==> src/rtl/nrdiv_arb_seq.sv <==
// nrdiv_arb_seq: iterative non-restoring unsigned divider
// shared by two requesters through a round-robin arbiter.
module nrdiv_arb_seq #(
  parameter int N = 4
) (
  input  logic         clk,
  input  logic         rst_n,
  input  logic         req0,
  input  logic [N-1:0] dividend0,
  input  logic [N-1:0] divisor0,
  output logic         gnt0,
  input  logic         req1,
  input  logic [N-1:0] dividend1,
  input  logic [N-1:0] divisor1,
  output logic         gnt1,
  output logic         busy,
  output logic         rsp_valid,
  output logic         rsp_id,
  output logic [N-1:0] quot,
  output logic [N-1:0] rem,
  output logic         dbz
);

  localparam logic [1:0] IDLE = 2'd0;
  localparam logic [1:0] ITER = 2'd1;
  localparam logic [1:0] CORR = 2'd2;
  localparam logic [1:0] DONE = 2'd3;

  localparam int CW = $clog2(N + 1);

  logic [1:0]    state;
  logic          last;
  logic          id_q;
  logic [CW-1:0] cnt;
  logic [N:0]    a;
  logic [N:0]    m;
  logic [N-1:0]  q;

  logic          any_req;
  logic          win;
  logic          gnt_ok;
  logic [N-1:0]  sel_dd;
  logic [N-1:0]  sel_dv;

  logic [N:0]    a_sh;
  logic [N:0]    a_it;
  logic [N-1:0]  q_it;
  logic [N:0]    a_corr;

  // Round-robin pick; the grant is withheld while in reset
  always_comb begin
    any_req = req0 | req1;
    win     = (req0 && req1) ? ~last : req1;
    gnt_ok  = rst_n && (state == IDLE) && any_req;
    gnt0    = gnt_ok && !win;
    gnt1    = gnt_ok && win;
    sel_dd  = win ? dividend1 : dividend0;
    sel_dv  = win ? divisor1 : divisor0;
  end

  // One non-restoring step and the final remainder fix-up
  always_comb begin
    a_sh   = {a[N-1:0], q[N-1]};
    a_it   = a[N] ? (a_sh + m) : (a_sh - m);
    q_it   = {q[N-2:0], ~a_it[N]};
    a_corr = a[N] ? (a + m) : a;
  end

  // Status outputs decoded from the state register
  always_comb begin
    busy      = (state != IDLE);
    rsp_valid = rst_n && (state == DONE);
  end

  // Sequencer, datapath registers and held response fields
  always_ff @(posedge clk) begin
    if (!rst_n) begin
      state  <= IDLE;
      last   <= 1'b1;
      id_q   <= 1'b0;
      cnt    <= '0;
      a      <= '0;
      m      <= '0;
      q      <= '0;
      rsp_id <= 1'b0;
      quot   <= '0;
      rem    <= '0;
      dbz    <= 1'b0;
    end else begin
      unique case (state)
        IDLE: begin
          if (any_req) begin
            last <= win;
            id_q <= win;
            m    <= {1'b0, sel_dv};
            if (sel_dv == '0) begin
              quot   <= '1;
              rem    <= sel_dd;
              dbz    <= 1'b1;
              rsp_id <= win;
              state  <= DONE;
            end else begin
              a     <= '0;
              q     <= sel_dd;
              cnt   <= CW'(N);
              state <= ITER;
            end
          end
        end
        ITER: begin
          a   <= a_it;
          q   <= q_it;
          cnt <= cnt - 1'b1;
          if (cnt == CW'(1)) begin
            state <= CORR;
          end
        end
        CORR: begin
          a      <= a_corr;
          quot   <= q;
          rem    <= a_corr[N-1:0];
          dbz    <= 1'b0;
          rsp_id <= id_q;
          state  <= DONE;
        end
        DONE: begin
          state <= IDLE;
        end
        default: begin
          state <= IDLE;
        end
      endcase
    end
  end

endmodule

==> config.mk <==
export PLATFORM = ihp-sg13g2
export DESIGN_NAME = nrdiv_arb_seq
export DESIGN_NICKNAME = d
export VERILOG_FILES = /design/src/rtl/nrdiv_arb_seq.sv
export SDC_FILE = /design/constraint.sdc
export NUM_CORES = 1
export LEC_CHECK = 0
export CAP_MARGIN = 15
export CORE_MARGIN = 18
export CORE_UTILIZATION = 63
export CTS_CLUSTER_DIAMETER = 120
export DETAILED_ROUTE_END_ITERATION = 10
export DONT_BUFFER_PORTS = 1
export HOLD_SLACK_MARGIN = 0.05
export PLACE_DENSITY = 0.81
export SKIP_LAST_GASP = 1
export SLEW_MARGIN = 10
export SYNTH_ARGS = -nofsm -noshare
export SYNTH_HDL_FRONTEND = slang
export SYNTH_SLANG_ARGS = --single-unit
==> constraint.sdc <==
create_clock -name clk -period 1.5 [get_ports clk]
set_input_delay 0.375 -clock clk [delete_from_list [all_inputs] [get_ports clk]]
set_output_delay 0.375 -clock clk [all_outputs]
set_load 0.05 [all_outputs]
==> impl_metrics.yaml, run 1 <==
drt:
  wl_per_cell_um: 21.47
  drt_iter0_drc: 93
  detail-route-antenna-nets: 0
  dr.pass1.iters: 4
  wl_um: 6590
  via_per_inst: 5.984
  drcViolationCount: 0
  vias: 1837
clock_network:
  clockBufferDepth: 2
  htree_levels: 3
  root_buffer: "buf_4"
  path_clk_slew_ns: 0.04
  hold_buffers: 0
  numCtsBuffers: 9
  cts_tree: "built"
  clk_latency_ns: 0.22
  cts_sinks: 30
pwr:
  combPwrFrac_pct: 17.8
  swShare_pct: 22.82
  p_int_mw: 1.554
  p_clk_share_pct: 20.5
  power.total_mw: 2.013
  p_seq_share_pct: 61.7
  leakage_nw: 122.6
  vdd_drop_max_mv: 5.169
  p_sw_uw: 459.5
  p_per_area_nw_per_um2: 479.7
timing:
  final_max_slew_viol_count: 0
  setup_viol: 0
  clock.fmax_mhz: 703.3
  post-route-period-util_pct: 94.80
  slew_headroom_pct: 88.07
  drv_fanout: 0
  hold_viol: 0
  rsz0062_at_grt: "true"
  worst_pin_slew_ns: 0.2990
  skew_ns: 0.006782
  finalCriticalPeriod_ns: 1.422
final_layout:
  fin_area_um2: 4197
  n_antenna_cell: 0
  final_common_cell: "a21oi_1"
  synthToLayoutAreaGrowth_pct: 8.592
  drive_gt1_share_pct: 10.42
  nets: 327
  final_cell_mix: "a21oi_1 (33), tiehi (30), dfrbpq_1 (28), o21ai_1 (24), nand2_1 (23)"
global_route:
  overflow: 0
  grt_max_degree: 11
  grt_pass1_vias: 1823
  grt_use_total_pct: 7.473
  grt_pass1_wl_um: 10610
  antenna_found_initial: 0
floorplanning:
  core_um2: 5879
  rows: 20
  dieArea_um2: 13070
  ios: 34
  tapCellCount: 0
  initial_utilization_pct: 65.74
  die_x_um: 114.3
  die_h_um: 114.3
setup_path:
  cp_common_cell: "buf_1"
  path_cells: "nor2_2 -> inv_1 -> buf_1 -> buf_1"
  worstSetupPathType: "reg -> out"
  r2r-start: "m[0]"
  reg2regPathDepth: 7
  required_ns: 1.12
  crit_family: "buffers and inverters"
  path_max_fanout: 7
  critPathArrivalTime_ns: 1.05
  cp_num_buf_inv: 3
  cp-end-kind: "primary output"
  rrSetupSlack_ns: 0.18
  cpPeakStageDelay_ns: 0.27
  critPathLaunchType: "register"
  slowest_stage: "dfrbpq_1"
  rr_endpoint: "q[0]"
synth:
  synth.distinct_cells: 36
  avgSynthCellArea_um2: 14.92
  netlist_instances: 259
  synth_seq_cells: 30
  yosysWarnings: 1
  seq_area_frac_synth_pct: 38.03
  mappedNetlistArea_um2: 3865
placement:
  port-buffer-count: 0
  placed_area_um2: 4028
  gp_congestion: 0.5905
  dpl.hpwl_um: 5184
hold_path:
  hold_end: "last"
  min-delay-start: "rst_n"
  whs_path_depth: 1
  hp-class: "in -> reg"
job:
  drv_cap: 0
status:
  status: "complete, no violations"
-- logic make-up (layout without fill, tap and decap cells) --
logic type,Yosys count,in the layout,share of synthesized area [%]
and+or+nand+nor,105,105,24.46
AOI/OAI and AO/OA,70,70,17.70
DFF,30,30,38.03
buffers and inverters,28,47,8.780
muxes,15,15,7.090
xor gates and xnor gates,10,10,3.756
other,1,30,0.1878
-- sequential cells by signal (all words and copies together) (netlist names) --
signal	count
cnt	3
state	2
m	4
last	1
quot	4
a	5
dbz	1
rsp_id	1
q	4
id_q	1
rem	4
-- how the worst max path moves through the flow --
stage | slack (ns) | cells after the start | end | start
6_report | 0.08 | 4 | busy | state[1]
5_1_grt | -0.02 | 4 | busy | state[1]
2_1_floorplan | 0.03 | 4 | gnt0 | req0
4_1_cts | 0.02 | 4 | busy | state[1]
3_5_place_dp | 0.05 | 9 | rem[0] | req0
3_3_place_gp | 0.08 | 9 | rem[0] | divisor1[2]
-- area by class of cell --
class / count / area, um^2
Clock buffer: 9 / 130.6
Tie cell: 30 / 217.7
Sequential cell: 30 / 1473
Clock inverter: 2 / 10.89
Multi-Input combinational cell: 200 / 2074
Fill cell: 298 / 1682
Inverter: 14 / 92.53
Timing Repair Buffer: 22 / 197.8
-- cells in the mapped netlist, drive strengths merged --
cell / count / area (um^2)
a21o: 2 / 25.40
a21oi: 33 / 299.4
a221oi: 6 / 87.09
a22oi: 5 / 54.24
and2: 7 / 63.50
and3: 3 / 38.10
buf: 14 / 246.8
dfrbpq: 30 / 1470
inv: 14 / 92.53
mux2: 15 / 274.0
nand2: 23 / 166.9
nand2b: 11 / 99.79
nand3: 3 / 27.22
nand3b: 1 / 12.70
nand4: 4 / 43.55
nor2: 24 / 185.1
nor2b: 3 / 27.22
nor3: 8 / 72.58
nor4: 3 / 32.66
o21ai: 24 / 217.7
or2: 7 / 67.13
or3: 6 / 79.83
or4: 2 / 29.03
tiehi: 1 / 7.258
xnor2: 5 / 72.58
xor2: 5 / 72.58
-- what timing repair did --
| action | 4_1_cts | 5_1_grt |
|---|---|---|
| gates resized for setup | 0 | 7 |
| setup endpoints to repair | 0 | 4 |
| setup buffers | 0 | 1 |
-- routing by layer --
metal | track usage (%) | routed length [um] | up-vias
Metal5 | 0 | 0 | -
Metal4 | 0 | 102 | 0
Metal3 | 12.17 | 2973 | 25
Metal2 | 18.43 | 3513 | 822
Metal1 | - | - | 990
-- power groups by stage --
stage	clock network, mW	registers (mW)	logic, mW
after floorplan	0	1.23	0.332
after global placement	0	1.25	0.344
after detailed placement	0	1.25	0.350
after CTS	0.424	1.24	0.352
after global routing	0.460	1.25	0.398
final	0.413	1.24	0.358
-- stage by stage --
| stage | setup slack, ns | hold slack (ns) | utilization, % | setup TNS (ns) | std cells |
|---|---|---|---|---|---|
| floorplan | 0.02874 | 0.2701 | - | 0 | 288 |
| global placement | 0.08481 | 0.2814 | 68.52 | 0 | 295 |
| detailed placement | 0.05091 | 0.2946 | 68.52 | 0 | 295 |
| CTS | 0.01854 | 0.2182 | 70.93 | 0 | 306 |
| global route | -0.02027 | 0.2065 | 71.39 | -0.02027 | 307 |
| finish | 0.07807 | 0.2205 | 71.39 | 0 | 307 |
(Power assumes the default switching activity.)
==> inputs of run 2 (changes only) <==
Settings changed: ABC_AREA set to 1, CORE_MARGIN 18 to 20, CORE_UTILIZATION 63 to 62, MAX_ROUTING_LAYER set to Metal4.
==> impl_metrics.yaml, run 2 <==
final_layout:
  final_common_cell: "a21oi_1"
  n_antenna_cell: 0
  synthToLayoutAreaGrowth_pct: 13.07
  final_cell_mix: "a21oi_1 (41), inv_1 (33), nand2_1 (30), dfrbpq_1 (30), tiehi (30)"
  multiInputGateArea_um2: 1682
  ff_latch_area_um2: 1470
  final_cell_count_no_fill: 299
  nFillCells: 227
  regMostFlops: "a"
  utilization_pct: 77.09
  largest_register_ffs: 5
  nets: 319
  drive_gt1_share_pct: 11.37
synth:
  seq_area_frac_synth_pct: 42.86
  yosysTopAreaCell: "dfrbpq_1"
  yosysWarnings: 1
  yosysMostFrequentCell: "a21oi_1"
  synth_top_area_share_pct: 42.86
  ys.flop_type: "dfrbpq_1"
  yosys-top-cells-count: "a21oi_1 (41), inv_1 (31), dfrbpq_1 (30), nand2_1 (30), o21ai_1 (27)"
  avgSynthCellArea_um2: 13.83
  mappedNetlistArea_um2: 3429
  synthTopCellsByArea: "dfrbpq_1 (43%), a21oi_1 (11%), o21ai_1 (7.1%), nand2_1 (6.3%), inv_1 (4.9%)"
  netlist_instances: 248
  synth_seq_cells: 30
  synth.distinct_cells: 30
timing:
  finalSetupTns_ns: 0
  slew_headroom_pct: 90.17
  finalCriticalPeriod_ns: 1.399
  rsz0062_at_grt: "false"
  post-route-period-util_pct: 93.27
  drv_fanout: 0
  hold_viol: 0
  whs_ns: 0.2423
  clock.fmax_mhz: 714.7
  worst_pin_slew_ns: 0.2465
  skew_ns: 0.004456
  final_max_slew_viol_count: 0
  setup_viol: 0
setup_path:
  reg2regPathDepth: 11
  crit_start: "state[1]"
  path_max_fanout: 5
  crit_end: "gnt0"
  rrSetupSlack_ns: 0.17
  critPathArrivalTime_ns: 1.02
  rr_endpoint: "rsp_id"
  cp-end-kind: "primary output"
  critPathLaunchType: "register"
  r2r-start: "last"
  required_ns: 1.12
  worstSetupPathType: "reg -> out"
clock_network:
  hold_buffers: 0
  clk_latency_ns: 0.22
  root_buffer: "buf_4"
  htree_levels: 3
  cts_sinks: 30
  clockBufferDepth: 2
  postCtsSetupBuffers: 0
  path_clk_slew_ns: 0.04
  cts_tree: "built"
  numCtsBuffers: 9
pwr:
  combPwrFrac_pct: 21.7
  p_int_mw: 1.655
  vdd_drop_max_mv: 4.594
  power.total_mw: 2.287
  leakage_nw: 93.28
  p_seq_share_pct: 60.4
  swShare_pct: 27.66
  p_per_area_nw_per_um2: 589.9
  p_clk_share_pct: 17.8
  p_sw_uw: 632.6
floorplanning:
  die_h_um: 114.4
  initial_utilization_pct: 68.18
  die_x_um: 114.4
  core_um2: 5030
  tapCellCount: 0
  dieArea_um2: 13080
  ios: 34
  rows: 18
status:
  status: "complete, no violations"
job:
  drv_cap: 0
drt:
  detail-route-antenna-nets: 0
  wl_per_cell_um: 20.28
  vias: 1642
  wl_um: 6064
  dr.pass1.iters: 4
  via_per_inst: 5.492
  drcViolationCount: 0
  drt_iter0_drc: 81
placement:
  dpl.hpwl_um: 4870
  dp.cells: 288
  gp_congestion: 0.6672
  port-buffer-count: 0
global_route:
  grt_pass1_wl_um: 9590
  grt_pass1_vias: 1696
  grt_max_degree: 18
  antenna_found_initial: 0
  grt_use_total_pct: 9.505
  overflow: 0
hold_path:
  hp-class: "in -> reg"
## run 2: cell count changes in the layout (fill, tap and decap cells not counted), moves of 6 or more
cell and delta:
inv_1 +20, mux2_1 -10, nand2_2 +6, a21oi_1 +8
nand2_1 +7
## run 2: per-stage QoR
stage / area [um^2] / setup slack (ns)
finish: 3877 / 0.1009
global route: 3877 / 0.002638
CTS: 3872 / 0.04230
detailed placement: 3730 / 0.007620
global placement: 3730 / 0.04662
floorplan: 3647 / 0.008732
## run 2: per-layer routing
metal / up-vias / routed length [um] / global-route usage (%) / share of wire, %
Metal1: 912 / - / - / -
Metal2: 696 / 3048 / 16.36 / 50
Metal3: 34 / 2816 / 11.31 / 46
Metal4: 0 / 199 / 0.2615 / 3.3
Metal5: - / 0 / - / 0
## run 2: worst min path at each step
stage / endpoint / slack, ns / cells after the start / startpoint
CTS: last / 0.25 / 1 / rst_n
global placement: cnt[2] / 0.30 / 2 / cnt[2]
finish: last / 0.24 / 1 / rst_n
detailed placement: q[0] / 0.30 / 2 / q[0]
global route: last / 0.23 / 1 / rst_n
floorplan: cnt[2] / 0.28 / 2 / cnt[2]
## run 2: layout make-up
type | instances | share of cell area, %
Inverter | 35 | 5.381
Multi-Input combinational cell | 177 | 43.38
Sequential cell | 30 | 37.90
Clock buffer | 9 | 3.369
Tie cell | 30 | 5.615
Clock inverter | 2 | 0.2808
Timing Repair Buffer | 16 | 4.071
## run 2: cells by family after synthesis
logic type	synth area share, %
compound gates	21.22
xor+xnor	3.810
buf+inv	8.201
flops	42.86
mux	2.116
simple gates	21.59
other cells	0.2116
## run 2: power groups by stage
stage | registers [mW] | logic, mW | clock network (mW)
2_1_floorplan | 1.37 | 0.411 | 0
3_3_place_gp | 1.39 | 0.478 | 0
3_5_place_dp | 1.39 | 0.490 | 0
4_1_cts | 1.38 | 0.493 | 0.414
5_1_grt | 1.40 | 0.558 | 0.447
6_report | 1.38 | 0.497 | 0.408
## run 2: critical path: stages (launching register included)
cell      delay, ns
dfrbpq_1       0.23
nor2_2         0.11
inv_1          0.09
a21oi_2        0.08
inv_1          0.08
nor3_2         0.11
buf_8          0.12
## run 2: repair_timing
item	CTS	global route
endpoints found under the hold margin	0	0
resized for setup	0	2
endpoints found under the setup margin	0	2
==> inputs of run 3 (changes only) <==
Settings changed: RECOVER_POWER set to 100.
==> impl_metrics.yaml, run 3 (synthesis gave the netlist of run 2 again) <==
timing:
  finalCriticalPeriod_ns: 1.396
  slew_headroom_pct: 88.40
  worst_pin_slew_ns: 0.2909
  drv_fanout: 0
  post-route-period-util_pct: 93.05
  hold_viol: 0
  skew_ns: 0.004861
  setup_viol: 0
  clock.fmax_mhz: 716.5
  finalSetupTns_ns: 0
  rsz0062_at_grt: "false"
  final_max_slew_viol_count: 0
pwr:
  leakage_nw: 92.94
  p_per_area_nw_per_um2: 591.8
  vdd_drop_max_mv: 4.594
hold_path:
  hp-class: "in -> reg"
  whs_path_depth: 1
  hold_end: "last"
  min-delay-start: "rst_n"
floorplanning:
  tapCellCount: 0
  core_um2: 5030
  initial_utilization_pct: 68.18
  rows: 18
  dieArea_um2: 13080
  die_x_um: 114.4
  die_h_um: 114.4
  ios: 34
final_layout:
  nets: 319
  final_cell_mix: "a21oi_1 (41), inv_1 (33), nand2_1 (31), dfrbpq_1 (30), tiehi (30)"
  synthToLayoutAreaGrowth_pct: 12.49
  fin_area_um2: 3857
  drive_gt1_share_pct: 10.37
  regMostFlops: "a"
  final_common_cell: "a21oi_1"
  utilization_pct: 76.70
  largest_register_ffs: 5
  n_antenna_cell: 0
  nFillCells: 232
placement:
  port-buffer-count: 0
  placed_area_um2: 3730
  dpl.hpwl_um: 4870
  gp_congestion: 0.6672
global_route:
  grt_pass1_wl_um: 9590
  overflow: 0
  grt_max_degree: 18
  grt_use_total_pct: 9.505
  grt_pass1_vias: 1696
  antenna_found_initial: 0
status:
  status: "complete, no violations"
setup_path:
  critPathLaunchType: "register"
  slowest_stage: "dfrbpq_1"
  rrSetupSlack_ns: 0.16
  r2r-start: "last"
  crit_family: "buffers and inverters"
  worstSetupPathType: "reg -> out"
  path_max_fanout: 5
  path_cells: "nor2_2 -> inv_1 -> a21oi_2 -> inv_1 -> nor3_2 -> buf_8"
  cp-end-kind: "primary output"
  cp.depth: 6
  required_ns: 1.12
  cp_num_buf_inv: 3
  cp_common_cell: "inv_1"
  critPathArrivalTime_ns: 1.02
  rr_endpoint: "rsp_id"
  reg2regPathDepth: 11
  cpPeakStageDelay_ns: 0.22
drt:
  drcViolationCount: 0
  wl_um: 6059
  detail-route-antenna-nets: 0
  vias: 1655
  drt_iter0_drc: 83
  dr.pass1.iters: 4
  wl_per_cell_um: 20.26
  via_per_inst: 5.535
clock_network:
  cts_sinks: 30
  clk_latency_ns: 0.22
  numCtsBuffers: 9
  hold_buffers: 0
  cts_tree: "built"
  root_buffer: "buf_4"
  path_clk_slew_ns: 0.04
  htree_levels: 3
  clockBufferDepth: 2
job:
  drv_cap: 0
==> run 3: per-stage QoR <==
stage                     power, mW  hold slack (ns)  setup slack [ns]  cells
final                         2.283           0.2426            0.1043    299
after global routing          2.395           0.2313           0.01113    299
after CTS                     2.291           0.2498           0.04230    299
after detailed placement      1.885           0.3014          0.007620    288
after global placement        1.872           0.2965           0.04662    288
after floorplan               1.777           0.2785          0.008732    277
==> run 3: what timing repair did <==
action | in CTS | in global routing
setup buffers | 0 | 0
setup endpoints to repair | 0 | 2
resized for setup | 0 | 2
==> run 3: worst max path at each step <==
stage	to	slack (ns)	from
6_report	gnt0	0.10	state[1]
5_1_grt	gnt0	0.01	state[1]
4_1_cts	gnt1	0.04	last
3_5_place_dp	rsp_id	0.008	req0
3_3_place_gp	rem[2]	0.05	req0
2_1_floorplan	gnt0	0.009	state[1]
==> run 3: layout make-up <==
cell class / instances / area, um^2 / share of cell area [%]
multi-input combinational: 177 / 1671 / 43.32
clock inverter: 2 / 10.89 / 0.2822
clock buffer: 9 / 130.6 / 3.387
tie: 30 / 217.7 / 5.644
timing repair buffer: 16 / 148.8 / 3.857
inverter: 35 / 208.7 / 5.409
sequential: 30 / 1470 / 38.10
==> run 3: routing by layer <==
metal | wire length [um] | GRT usage [%]
Metal3 | 2815 | 11.31
Metal2 | 3039 | 16.36
Metal5 | 0 | -
Metal4 | 204 | 0.2615
==> run 3: power breakdown <==
group | total, mW | internal (mW) | switching [mW]
registers | 1.38 | 1.24 | 0.141
logic | 0.493 | 0.188 | 0.305
clock network | 0.409 | 0.223 | 0.186
